This run uses the IHP SG13G2 PDK with a modified .lib file. The gates' delay, capacitance and power values were changed, so the results differ from those of the original IHP SG13G2. The other PDK files (.lef, .gds, wire RC) are unchanged.

===== src/rtl/fetch_unit.sv =====
// Instruction fetch: PC, one-outstanding imem requests, 2-entry {instr, pc} buffer to decode.
// Response in cycle k is visible to decode in k+1; requests issue only when the buffer can take the reply.
module fetch_unit #(
    parameter logic [31:0] RESET_PC = 32'h0000_0000,
    parameter logic [31:0] PC_STEP  = 32'd4
) (
    input  logic        iClk,
    input  logic        iRst,
    output logic        oImemReq,
    output logic [31:0] oImemAddr,
    input  logic        iImemValid,
    input  logic [31:0] iImemData,
    output logic [31:0] oInstruction,
    output logic        oInstrValid,
    output logic [31:0] oPc,
    input  logic        iStall,
    input  logic        iRedirect,
    input  logic [31:0] iRedirectPc,
    input  logic        iHalt,
    output logic        oHalted
);

    typedef enum logic {
        ST_RUN    = 1'b0,
        ST_HALTED = 1'b1
    } state_t;

    state_t      state_q, state_d;
    logic [31:0] fetch_pc_q, fetch_pc_d;
    logic [31:0] req_pc_q, req_pc_d;
    logic        outstanding_q, outstanding_d;
    logic        discard_q, discard_d;
    logic [1:0]  count_q, count_d;
    logic        head_q, head_d;
    logic        tail_q, tail_d;
    logic [31:0] buf_instr_q [2];
    logic [31:0] buf_instr_d [2];
    logic [31:0] buf_pc_q [2];
    logic [31:0] buf_pc_d [2];

    logic        run;
    logic        consume;
    logic [1:0]  count_after_pop;
    logic        resp;
    logic        redirect;
    logic        halt;
    logic        flush;
    logic        push;
    logic        pop;

    always_comb begin
        // Reset dominates everything, including the combinational outputs.
        run             = (state_q == ST_RUN) && !iRst;
        oInstrValid     = run && (count_q != 2'd0);
        oInstruction    = oInstrValid ? buf_instr_q[head_q] : 32'h0;
        oPc             = oInstrValid ? buf_pc_q[head_q] : 32'h0;
        oHalted         = (state_q == ST_HALTED) && !iRst;
        consume         = oInstrValid && !iStall;
        count_after_pop = count_q - {1'b0, consume};
        oImemReq        = run && !iRedirect && !outstanding_q && (count_after_pop != 2'd2);
        oImemAddr       = fetch_pc_q;

        resp     = iImemValid && outstanding_q && !iRst;
        redirect = run && iRedirect;
        halt     = run && !iRedirect && iHalt && consume;
        flush    = redirect || halt || (state_q == ST_HALTED);
        push     = resp && !discard_q && run && !flush;
        pop      = consume && !flush;

        state_d       = state_q;
        fetch_pc_d    = fetch_pc_q;
        req_pc_d      = req_pc_q;
        outstanding_d = outstanding_q;
        discard_d     = discard_q;
        head_d        = head_q;
        tail_d        = tail_q;
        buf_instr_d   = buf_instr_q;
        buf_pc_d      = buf_pc_q;

        if (oImemReq) begin
            outstanding_d = 1'b1;
            req_pc_d      = fetch_pc_q;
            fetch_pc_d    = fetch_pc_q + PC_STEP;
        end
        if (resp) begin
            outstanding_d = 1'b0;
            discard_d     = 1'b0;
        end
        // A reply still in flight belongs to the abandoned path.
        if (redirect) begin
            fetch_pc_d = iRedirectPc;
            if (outstanding_q && !iImemValid) begin
                discard_d = 1'b1;
            end
        end
        if (push) begin
            buf_instr_d[tail_q] = iImemData;
            buf_pc_d[tail_q]    = req_pc_q;
            tail_d              = ~tail_q;
        end
        if (pop) begin
            head_d = ~head_q;
        end
        count_d = count_q + {1'b0, push} - {1'b0, pop};
        if (flush) begin
            count_d = 2'd0;
            head_d  = 1'b0;
            tail_d  = 1'b0;
        end
        if (halt) begin
            state_d = ST_HALTED;
        end
    end

    always_ff @(posedge iClk) begin
        if (iRst) begin
            state_q       <= ST_RUN;
            fetch_pc_q    <= RESET_PC;
            req_pc_q      <= RESET_PC;
            outstanding_q <= 1'b0;
            discard_q     <= 1'b0;
            count_q       <= 2'd0;
            head_q        <= 1'b0;
            tail_q        <= 1'b0;
        end else begin
            state_q       <= state_d;
            fetch_pc_q    <= fetch_pc_d;
            req_pc_q      <= req_pc_d;
            outstanding_q <= outstanding_d;
            discard_q     <= discard_d;
            count_q       <= count_d;
            head_q        <= head_d;
            tail_q        <= tail_d;
        end
    end

    // Payload needs no reset: it is only visible while count is non-zero.
    always_ff @(posedge iClk) begin
        buf_instr_q <= buf_instr_d;
        buf_pc_q    <= buf_pc_d;
    end

endmodule


===== config.mk =====
export PLATFORM = ihp-sg13g2
export DESIGN_NAME = fetch_unit
export DESIGN_NICKNAME = d
export VERILOG_FILES = /design/src/rtl/fetch_unit.sv
export SDC_FILE = /design/constraint.sdc
export NUM_CORES = 1
export LEC_CHECK = 0
export BUFFER_PORTS_ARGS = -buffer_cell sg13g2_buf_2
export CORE_UTILIZATION = 25
export DETAILED_ROUTE_END_ITERATION = 12
export LIB_FILES = /design/modified/sg13g2_stdcell_typ_1p20V_25C.lib
export PLACE_DENSITY = 0.52
export SETUP_SLACK_MARGIN = 0.3
export SYNTH_ARGS = -nofsm -noshare
export SYNTH_HDL_FRONTEND = slang
export SYNTH_SLANG_ARGS = --single-unit

===== constraint.sdc =====
create_clock -name iClk -period 5.5 [get_ports iClk]
set_input_delay 0.275 -clock iClk [delete_from_list [all_inputs] [get_ports iClk]]
set_output_delay 0.275 -clock iClk [all_outputs]
set_load 0.02 [all_outputs]

===== ihp-sg13g2_excerpts/config.mk =====
# Excerpt of ihp-sg13g2/config.mk
# A value set with ?= is a default, which the design's own settings replace.
export DONT_USE_CELLS += \
sg13g2_lgcp_1 \
sg13g2_sighold \
sg13g2_slgcp_1 \
sg13g2_dfrbp_2
export IO_PLACER_V ?= Metal2
export IO_PLACER_H ?= Metal3
export CORE_MARGIN ?= 17.5
export PLACE_DENSITY ?= 0.65
export MIN_ROUTING_LAYER    ?= Metal2
export MAX_ROUTING_LAYER    ?= Metal5

===== ihp-sg13g2_excerpts/tech.lef =====
# Excerpt of ihp-sg13g2/lef/sg13g2_tech.lef
LAYER Metal2
  TYPE ROUTING ;
  DIRECTION VERTICAL ;
  PITCH 0.48 ;
  WIDTH 0.20 ;
END Metal2
LAYER Metal3
  TYPE ROUTING ;
  DIRECTION HORIZONTAL ;
  PITCH 0.42 ;
  WIDTH 0.20 ;
END Metal3
LAYER Metal4
  TYPE ROUTING ;
  DIRECTION VERTICAL ;
  PITCH 0.48 ;
  WIDTH 0.20 ;
END Metal4
LAYER Metal5
  TYPE ROUTING ;
  DIRECTION HORIZONTAL ;
  PITCH 0.42 ;
  WIDTH 0.20 ;
END Metal5
# Excerpt of ihp-sg13g2/lef/sg13g2_stdcell.lef
SITE CoreSite
  CLASS CORE ;
  SIZE 0.48 BY 3.78 ;
END CoreSite

===== ihp-sg13g2_excerpts/setRC.tcl =====
# Excerpt of ihp-sg13g2/setRC.tcl
# Resistance in kohm and capacitance in pF, per um of wire. Final timing uses extracted values instead.
set_layer_rc -layer Metal2 -resistance 2.53519E-03 -capacitance 1.69121E-04
set_layer_rc -layer Metal3 -resistance 1.54329E-03 -capacitance 1.82832E-04
set_layer_rc -layer Metal4 -resistance 6.31424E-04 -capacitance 1.66454E-04
set_layer_rc -layer Metal5 -resistance 6.84051E-04 -capacitance 8.57431E-05
set_wire_rc -signal -resistance 2.07259E-03 -capacitance 1.73072E-04
set_wire_rc -clock -resistance 2.48603E-03 -capacitance 1.44812E-04

===== ihp-sg13g2_excerpts/modified/cells.lib =====
/* modified .lib: these are not the original PDK's values */
/* Excerpt of the modified library that the flow read. It holds, for a selection of cell families,
   the type with the most total area after synthesis. Some cells of the worst setup path after
   layout are included. Some of that path's arcs have their delay table, with only the index points
   near the path's slews and loads. The other tables are samples, cut to their first index points.
   Other cells, attributes and tables are omitted. */
/* /design/modified/sg13g2_stdcell_typ_1p20V_25C.lib (modified) */
library (sg13g2_stdcell_typ_1p20V_25C) {
  delay_model : table_lookup;
  capacitive_load_unit (1,pf);
  leakage_power_unit : "1pW";
  time_unit : "1ns";
  voltage_unit : "1V";
  input_threshold_pct_fall : 50;
  input_threshold_pct_rise : 50;
  nom_voltage : 1.2;
  output_threshold_pct_fall : 50;
  output_threshold_pct_rise : 50;
  slew_lower_threshold_pct_fall : 20;
  slew_lower_threshold_pct_rise : 20;
  slew_upper_threshold_pct_fall : 80;
  slew_upper_threshold_pct_rise : 80;
  power_lut_template (POWER_7x7ds1) {
    variable_1 : input_transition_time;
    variable_2 : total_output_net_capacitance;
  }
  lu_table_template (TIMING_DELAY_7x7ds1) {
    variable_1 : input_net_transition;
    variable_2 : total_output_net_capacitance;
  }
  power_lut_template (passive_POWER_7x1ds1) {
    variable_1 : input_transition_time;
  }
  cell (sg13g2_a21oi_1) {
    area : 9.072;
    cell_leakage_power : 76.6996;
    pin (Y) {
      direction : "output";
      function : "!((A1*A2)+B1)";
      timing () {
        related_pin : "A1";
        timing_sense : negative_unate;
        timing_type : combinational;
        cell_fall (TIMING_DELAY_7x7ds1) {
          index_1 ("0.174, 0.3294");
          index_2 ("0.001, 0.0234");
          values ( \
            "0.16244, 0.398751", \
            "0.209674, 0.508176" \
          );
        }
      }
      internal_power () {
        related_pin : "B1";
        rise_power (POWER_7x7ds1) {
          index_1 ("0.0186, 0.0966");
          index_2 ("0.001, 0.0234, 0.039");
          values ( \
            "0.00185202, 0.00222153, 0.00218744", \
            "0.00180293, 0.00201601, 0.00205567" \
          );
        }
      }
    }
    pin (A1) {
      direction : "input";
      capacitance : 0.00226044;
    }
    pin (A2) {
      direction : "input";
      capacitance : 0.00228712;
    }
    pin (B1) {
      direction : "input";
      capacitance : 0.00215872;
    }
  }
  cell (sg13g2_and3_1) {
    area : 12.7008;
    cell_leakage_power : 92.3971;
    pin (X) {
      direction : "output";
      function : "(A*B*C)";
      timing () {
        related_pin : "A";
        timing_sense : positive_unate;
        timing_type : combinational;
        cell_rise (TIMING_DELAY_7x7ds1) {
          index_1 ("0.0186, 0.0966");
          index_2 ("0.001, 0.0234");
          values ( \
            "0.109678, 0.20192", \
            "0.148474, 0.241338" \
          );
        }
      }
    }
    pin (A) {
      direction : "input";
      capacitance : 0.00172429;
    }
    pin (B) {
      direction : "input";
      capacitance : 0.0017098;
    }
    pin (C) {
      direction : "input";
      capacitance : 0.00171529;
    }
  }
  cell (sg13g2_buf_1) {
    area : 7.2576;
    cell_leakage_power : 67.2934;
    pin (X) {
      direction : "output";
      function : "A";
      timing () {
        related_pin : "A";
        timing_sense : positive_unate;
        timing_type : combinational;
        cell_rise (TIMING_DELAY_7x7ds1) {
          index_1 ("0.0966, 0.174, 0.3294");
          index_2 ("0.001, 0.0234, 0.039, 0.0648");
          values ( \
            "0.132759, 0.238765, 0.3086, 0.423504", \
            "0.166061, 0.273246, 0.342949, 0.458046", \
            "0.212653, 0.324326, 0.393898, 0.508475" \
          );
        }
      }
    }
    pin (A) {
      direction : "input";
      capacitance : 0.00219549;
    }
  }
  cell (sg13g2_buf_2) {
    area : 9.072;
    pin (X) {
      direction : "output";
      function : "A";
      timing () {
        related_pin : "A";
        timing_sense : positive_unate;
        timing_type : combinational;
        cell_rise (TIMING_DELAY_7x7ds1) {
          index_1 ("0.0966, 0.174, 0.3294");
          index_2 ("0.001, 0.0468");
          values ( \
            "0.149613, 0.263557", \
            "0.188373, 0.304686", \
            "0.244467, 0.367547" \
          );
        }
      }
    }
    pin (A) {
      direction : "input";
      capacitance : 0.00254068;
    }
  }
  cell (sg13g2_dfrbpq_1) {
    area : 48.9888;
    cell_leakage_power : 214.417;
    pin (Q) {
      direction : "output";
      function : "IQ";
      timing () {
        related_pin : "CLK";
        timing_sense : non_unate;
        timing_type : rising_edge;
        cell_rise (TIMING_DELAY_7x7ds1) {
          index_1 ("0.0186, 0.0966");
          index_2 ("0.0234, 0.039");
          values ( \
            "0.310178, 0.370821", \
            "0.363583, 0.424388" \
          );
        }
      }
    }
    pin (CLK) {
      direction : "input";
      capacitance : 0.00188338;
      internal_power () {
        rise_power (passive_POWER_7x1ds1) {
          index_1 ("0.0186, 0.0966, 0.174");
          values ( \
            "0.00839557, 0.00810198, 0.00812204" \
          );
        }
      }
    }
    pin (D) {
      direction : "input";
      capacitance : 0.000965342;
    }
    pin (RESET_B) {
      direction : "input";
      capacitance : 0.00345893;
    }
    ff (IQ,IQN) {
      clear : "RESET_B'";
      clocked_on : "CLK";
      next_state : "D";
    }
  }
  cell (sg13g2_inv_1) {
    area : 5.4432;
    cell_leakage_power : 27.0914;
    pin (Y) {
      direction : "output";
      function : "!(A)";
      timing () {
        related_pin : "A";
        timing_sense : negative_unate;
        timing_type : combinational;
        cell_rise (TIMING_DELAY_7x7ds1) {
          index_1 ("0.0186, 0.0966, 0.174");
          index_2 ("0.001, 0.0234, 0.039");
          values ( \
            "0.0217986, 0.0899907, 0.135825", \
            "0.0422234, 0.135022, 0.182683", \
            "0.0524269, 0.170692, 0.223911" \
          );
        }
      }
    }
    pin (A) {
      direction : "input";
      capacitance : 0.00243733;
    }
  }
  cell (sg13g2_mux2_1) {
    area : 18.144;
    cell_leakage_power : 118.243;
    pin (X) {
      direction : "output";
      function : "(!S*A0)+(S*A1)";
      timing () {
        related_pin : "A0";
        timing_sense : positive_unate;
        timing_type : combinational;
        cell_rise (TIMING_DELAY_7x7ds1) {
          index_1 ("0.0186, 0.0966");
          index_2 ("0.001, 0.0234, 0.039");
          values ( \
            "0.0964255, 0.182619, 0.236797", \
            "0.13977, 0.226369, 0.280665" \
          );
        }
      }
      internal_power () {
        related_pin : "S";
        rise_power (POWER_7x7ds1) {
          index_1 ("0.0186, 0.0966, 0.174");
          index_2 ("0.001, 0.0234, 0.039");
          values ( \
            "0.00907677, 0.00945737, 0.00948487", \
            "0.00898543, 0.00934673, 0.00940513", \
            "0.00895423, 0.00924473, 0.00930633" \
          );
        }
      }
    }
    pin (A0) {
      direction : "input";
      capacitance : 0.00244688;
    }
    pin (A1) {
      direction : "input";
      capacitance : 0.00253846;
    }
    pin (S) {
      direction : "input";
      capacitance : 0.00444427;
    }
  }
  cell (sg13g2_nand2_1) {
    area : 7.2576;
    cell_leakage_power : 47.9349;
    pin (Y) {
      direction : "output";
      function : "!(A*B)";
      timing () {
        related_pin : "A";
        timing_sense : negative_unate;
        timing_type : combinational;
        cell_rise (TIMING_DELAY_7x7ds1) {
          index_1 ("0.0186, 0.0966, 0.174");
          index_2 ("0.001, 0.0234");
          values ( \
            "0.036576, 0.139845", \
            "0.070366, 0.208516", \
            "0.0872287, 0.262926" \
          );
        }
      }
    }
    pin (A) {
      direction : "input";
      capacitance : 0.00213559;
    }
    pin (B) {
      direction : "input";
      capacitance : 0.00220381;
    }
  }
  cell (sg13g2_nor2_1) {
    area : 7.2576;
    pin (Y) {
      direction : "output";
      function : "!(A+B)";
      timing () {
        related_pin : "B";
        timing_sense : negative_unate;
        timing_type : combinational;
        cell_rise (TIMING_DELAY_7x7ds1) {
          index_1 ("0.0966, 0.174");
          index_2 ("0.001, 0.0234, 0.039");
          values ( \
            "0.0833952, 0.290559, 0.419535", \
            "0.101064, 0.338122, 0.468938" \
          );
        }
      }
    }
    pin (A) {
      direction : "input";
      capacitance : 0.00273661;
    }
    pin (B) {
      direction : "input";
      capacitance : 0.00262715;
    }
  }
  cell (sg13g2_nor2b_1) {
    area : 9.072;
    cell_leakage_power : 102.904;
    pin (Y) {
      direction : "output";
      function : "!(A+!B_N)";
    }
    pin (A) {
      direction : "input";
      capacitance : 0.00263113;
    }
    pin (B_N) {
      direction : "input";
      capacitance : 0.00203934;
    }
  }
  cell (sg13g2_o21ai_1) {
    area : 9.072;
    cell_leakage_power : 74.7176;
    pin (Y) {
      direction : "output";
      function : "!((A1+A2)*B1)";
      timing () {
        related_pin : "A1";
        timing_sense : negative_unate;
        timing_type : combinational;
        cell_rise (TIMING_DELAY_7x7ds1) {
          index_1 ("0.0186, 0.0966");
          index_2 ("0.001, 0.0234");
          values ( \
            "0.102267, 0.342149", \
            "0.145883, 0.391729" \
          );
        }
      }
    }
    pin (A1) {
      direction : "input";
      capacitance : 0.0028321;
    }
    pin (A2) {
      direction : "input";
      capacitance : 0.0028061;
    }
    pin (B1) {
      direction : "input";
      capacitance : 0.00269609;
    }
  }
  cell (sg13g2_or2_1) {
    area : 9.072;
    cell_leakage_power : 47.1069;
    pin (X) {
      direction : "output";
      function : "(A+B)";
      timing () {
        related_pin : "A";
        timing_sense : positive_unate;
        timing_type : combinational;
        cell_rise (TIMING_DELAY_7x7ds1) {
          index_1 ("0.0186, 0.0966, 0.174");
          index_2 ("0.001, 0.0234");
          values ( \
            "0.0822954, 0.178618", \
            "0.136554, 0.233641", \
            "0.171546, 0.269901" \
          );
        }
      }
    }
    pin (A) {
      direction : "input";
      capacitance : 0.00165406;
    }
    pin (B) {
      direction : "input";
      capacitance : 0.00153907;
    }
  }
  cell (sg13g2_tiehi) {
    area : 7.2576;
    cell_leakage_power : 24.3878;
    pin (L_HI) {
      direction : "output";
      function : "1";
    }
  }
  cell (sg13g2_xnor2_1) {
    area : 14.5152;
    cell_leakage_power : 75.9591;
    pin (Y) {
      direction : "output";
      function : "!(A^B)";
      timing () {
        related_pin : "A";
        timing_sense : non_unate;
        timing_type : combinational;
        cell_rise (TIMING_DELAY_7x7ds1) {
          index_1 ("0.0186, 0.0966, 0.174");
          index_2 ("0.001, 0.0234, 0.039");
          values ( \
            "0.0603797, 0.206921, 0.306745", \
            "0.090951, 0.242627, 0.342856", \
            "0.109942, 0.273467, 0.374562" \
          );
        }
      }
    }
    pin (A) {
      direction : "input";
      capacitance : 0.00449743;
    }
    pin (B) {
      direction : "input";
      capacitance : 0.00407065;
    }
  }
}

(results with the modified .lib)
* Cells and area after synthesis, for the excerpt's cell types
** Instances and area
- dfrbpq_1 :: count 199, area of all instances 9748.8 um^2
- mux2_1 :: count 129, area of all instances 2340.6 um^2
- a21oi_1 :: count 123, area of all instances 1115.9 um^2
- nand2_1 :: count 88, area of all instances 638.7 um^2
- nor2b_1 :: count 68, area of all instances 616.9 um^2
- nor2_1 :: count 82, area of all instances 595.1 um^2
- buf_1 :: count 54, area of all instances 391.9 um^2
- o21ai_1 :: count 32, area of all instances 290.3 um^2
- buf_2 :: count 12, area of all instances 108.9 um^2
- and3_1 :: count 8, area of all instances 101.6 um^2
- xnor2_1 :: count 6, area of all instances 87.1 um^2
- inv_1 :: count 13, area of all instances 70.8 um^2
- or2_1 :: count 3, area of all instances 27.2 um^2
- tiehi :: count 1, area of all instances 7.3 um^2
- types not in the excerpt (23) :: count 140, area of all instances 1930.1 um^2
- total :: count 958, area of all instances 18071.0 um^2

* Slew, load and delay along the final worst setup path
Loads are pin plus wire capacitance. Wire resistance can move a delay away from a plain table lookup.
** Launch
- Path type :: register to output
- Launch clock arrival :: 0.6409 ns
** Arcs
- dfrbpq_1 :: pins CLK -> Q, edges rise -> rise, wire delay to the input 0.0000 ns, slew at the input 0.0432 ns, fanout 8, load capacitance 0.0383 pF, cell delay 0.3849 ns, output arrival 1.0258 ns
- buf_1 :: pins A -> X, edges rise -> rise, wire delay to the input 0.0005 ns, slew at the input 0.2245 ns, fanout 6, load capacitance 0.0239 pF, cell delay 0.2918 ns, output arrival 1.3181 ns
- buf_1 :: pins A -> X, edges rise -> rise, wire delay to the input 0.0005 ns, slew at the input 0.1676 ns, fanout 6, load capacitance 0.0226 pF, cell delay 0.2661 ns, output arrival 1.5847 ns
- buf_1 :: pins A -> X, edges rise -> rise, wire delay to the input 0.0004 ns, slew at the input 0.1600 ns, fanout 7, load capacitance 0.0285 pF, cell delay 0.2895 ns, output arrival 1.8746 ns
- buf_1 :: pins A -> X, edges rise -> rise, wire delay to the input 0.0004 ns, slew at the input 0.1961 ns, fanout 8, load capacitance 0.0313 pF, cell delay 0.3153 ns, output arrival 2.1903 ns
- buf_1 :: pins A -> X, edges rise -> rise, wire delay to the input 0.0007 ns, slew at the input 0.2144 ns, fanout 8, load capacitance 0.0307 pF, cell delay 0.3187 ns, output arrival 2.5098 ns
- a21oi_1 :: pins A1 -> Y, edges rise -> fall, wire delay to the input 0.0001 ns, slew at the input 0.2104 ns, fanout 1, load capacitance 0.0038 pF, cell delay 0.2045 ns, output arrival 2.7143 ns
- nor2_1 :: pins B -> Y, edges fall -> rise, wire delay to the input 0.0000 ns, slew at the input 0.1379 ns, fanout 1, load capacitance 0.0061 pF, cell delay 0.1432 ns, output arrival 2.8576 ns
- buf_2 :: pins A -> X, edges rise -> rise, wire delay to the input 0.0001 ns, slew at the input 0.1214 ns, fanout 1, load capacitance 0.0227 pF, cell delay 0.2162 ns, output arrival 3.0738 ns
** End of the path
- Arrival :: 3.0741 ns
- Data required time :: 5.2250 ns
- Slack :: 2.1509 ns

(results with the modified .lib)
==> flow_summary.yaml <==
clocking:
  clock_latency_ps: 650
  h-tree-depth: 5
  cts.sinks: 199
  path_clk_slew_ps: 50
  numCtsBuffers: 49
  clockBufferDepth: 3
  ctsRootBufferMaster: "buf_8"
  tritoncts: "done"
  postCtsSetupRepairBufs: 0
worst_setup_path:
  cp_data_required_time_ps: 5220
  ff2ff_path_depth: 8
  r2r_start: "state_q$_SDFFE_PP0P_"
  crit_chain: "buf_1 -> buf_1 -> buf_1 -> buf_1 -> buf_1 -> a21oi_1 -> nor2_1 -> buf_2"
  path_max_fanout: 8
  max_stage_delay_ps: 380
  critical_path_class: "flop to primary output"
  cp-end-kind: "primary output"
  rrSetupSlack_ps: 2310
  r2r_end: "buf_instr_q[11]$_DFFE_PP_"
  cpMaxStageDelayCell: "dfrbpq_1"
  start_kind: "flop"
  cpMostUsedCell: "buf_1"
  arrival_ps: 3070
global_routing:
  grt_max_degree: 17
  grt_use_total_pct: 5.41
  grt_pass1_vias: 8505
  grt_pass1_wl_um: 58000
  gr-total-overflow: 0
  antenna_found_initial: 0
power:
  clkPwrFrac_pct: 33.7
  switchingPower_mw: 0.510
  p_leak_nw: 1340
  pwr_density_cell_nw_per_um2: 114
  seq_power_share_pct: 60.1
  power_mw: 2.63
  vdd_ir_drop_max_mv: 2.13
  switching_share_pct: 19.4
  power.combinational.fraction_pct: 6.2
  intPower_mw: 2.12
run_status:
  outcome: "complete, but fails checks"
  violations: "fanout limit"
timing:
  rsz0062_at_grt: "no"
  fin_skew_ps: 12.4
  setup_viol: 0
  finalCriticalPeriod_ps: 3350
  tightestPinTransition_ps: 1190
  max_freq_mhz: 299
  tns_ps: 0
  maxSlewHeadroom_pct: 52.7
  period_share_pct: 60.9
  drv_fanout: 1
  setup_slack_ps: 2150
  slew_violations: 0
  final-hold-violation-count: 0
synth:
  ys_types: 37
  ys_ff_latch: 199
  yosysTopAreaCellShare_pct: 53.9
  avgSynthCellArea_sq_um: 18.9
  synth_top_area_cell: "dfrbpq_1"
  synthCells: 958
  synthesis.area_sq_um: 18100
  synth_ff_type: "dfrbpq_1"
  ys_seq_area_share_pct: 53.9
  synth.most_common_cell: "dfrbpq_1"
  yosys-top-cells-count: "dfrbpq_1 (199), mux2_1 (129), a21oi_1 (123)"
  synth.area.top_cells: "dfrbpq_1 (54%), mux2_1 (13%), a21oi_1 (6.2%)"
  yosys_warnings: 1
hold_path:
  min-delay-start: "iRedirectPc[22]"
  hp-class: "input pin to flop"
  hold_depth: 4
  worstHoldEndpoint: "oImemAddr[22]$_SDFFE_PP0P_"
detailed_routing:
  vias: 7572
  wl_per_cell_um: 26.4
  finalWirelength_um: 37900
  drtIter0Drc: 220
  drt_pass1_iterations: 6
  ant_nets: 0
  drc: 0
  avgViaCountPerCell: 5.27
cells_and_area:
  num_antenna_cells: 0
  syn2layout_area_growth_pct: 27.4
  finalNonFillerCells: 1438
  multi_input_area_sq_um: 7130
  seqCellArea_sq_um: 9750
  final_net_count: 1503
  drive_above_1_share_pct: 15.8
  fill_cells: 4681
  utilization_pct: 32.4
floorplan:
  coreArea_sq_um: 71000
  taps: 0
  io_pins: 169
  start_util_pct: 25.5
  die_h_um: 304
  fp.dieW_um: 304
  dieArea_sq_um: 92300
  rows: 70
placement:
  dp_cells: 1329
  pre_cts_slack_ps: 2240
  hpwl_um: 29500
  port_buffers: 168
  gp_congestion: 0.537
flow_run:
  drv_cap: 0
cell usage in the layout, fill, tap and decap left out, types with 3 or more instances in the layout:
master         count
dfrbpq_1         199
tiehi            199
buf_2            169
mux2_1           129
a21oi_1          123
buf_1             97
nand2_1           88
nor2_1            82
nor2b_1           68
dlygate4sd3_1     53
buf_8             33
o21ai_1           32
nand3_1           19
buf_16            16
nand4_1           14
inv_1             13
a21o_1            12
nor3_1            11
nand2b_1          10
and2_1            10
a22oi_1           10
and3_1             8
a221oi_1           6
xnor2_1            6
xor2_1             5
and4_1             5
nor4_1             4
or2_1              3
nor3_2             3
critical path: cells and delay by family (launching register included):
family | cells | cell delay [ps]
compound gates | 1 | 200
simple gates | 1 | 140
flops | 1 | 380
buf+inv | 6 | 1710
timing repair:
action / CTS / global route
resized for setup: 0 / 0
hold buffers: 53 / 0
hold endpoints to repair: 86 / 0
cells by family (layout without fill, tap and decap cells):
| logic type | after synthesis | in the layout | share of synthesized area, % |
|---|---|---|---|
| other cells | 1 | 199 | 0.0402 |
| buf+inv | 101 | 383 | 6.55 |
| xor+xnor | 11 | 11 | 0.884 |
| flops | 199 | 199 | 53.9 |
| simple gates | 333 | 333 | 15.8 |
| compound gates | 184 | 184 | 9.79 |
| mux | 129 | 129 | 13.0 |
power groups by stage:
| stage | logic (mW) | clock network [mW] | registers [mW] |
|---|---|---|---|
| finish | 0.163 | 0.886 | 1.58 |
| global route | 0.186 | 0.990 | 1.58 |
| CTS | 0.164 | 0.926 | 1.58 |
| detailed placement | 0.148 | 0 | 1.60 |
| global placement | 0.147 | 0 | 1.60 |
| floorplan | 0.0948 | 0 | 1.59 |
metrics by stage:
step	area, sq um	hold slack, ps
global route	23000	8.94
global placement	20600	415
finish	23000	61.5
floorplan	19500	402
detailed placement	20600	417
CTS	23000	3.29
final cells by class:
type | count | share of cell area (%)
tie cells | 199 | 6.27
inverters | 15 | 0.370
flip-flops and latches | 199 | 42.4
repair buffers | 312 | 13.3
multi-input cells | 657 | 31.0
clock buffers | 56 | 6.76
routing by layer:
metal / vias to the layer above / track usage (%) / wire length, um / part of all wire, %
Metal3: 52 / 9.57 / 18400 / 48
Metal2: 3333 / 12.3 / 19300 / 51
Metal4: 0 / 0 / 277 / 0.73
Metal5: - / 0 / 0 / 0
Metal1: 4187 / - / - / -
worst max path at each step:
stage / start / end / slack, ps
floorplan: iRst / buf_pc_q[10]$_DFFE_PP_ / 3430
global placement: iRst / buf_instr_q[7]$_DFFE_PP_ / 2220
detailed placement: iRst / buf_instr_q[10]$_DFFE_PP_ / 2240
CTS: head_q$_SDFFE_PP0P_ / oInstruction[2] / 2040
global route: head_q$_SDFFE_PP0P_ / oInstruction[9] / 1700
finish: head_q$_SDFFE_PP0P_ / oInstruction[2] / 2150
registers in the layout (all words and copies together) (netlist names):
signal / flops
head_q: 1
discard_q: 1
buf_pc_q: 64
outstanding_q: 1
req_pc_q: 32
buf_instr_q: 64
count_q: 2
oImemAddr: 32
state_q: 1
tail_q: 1
Note: power is estimated with default switching activity, not from simulation.
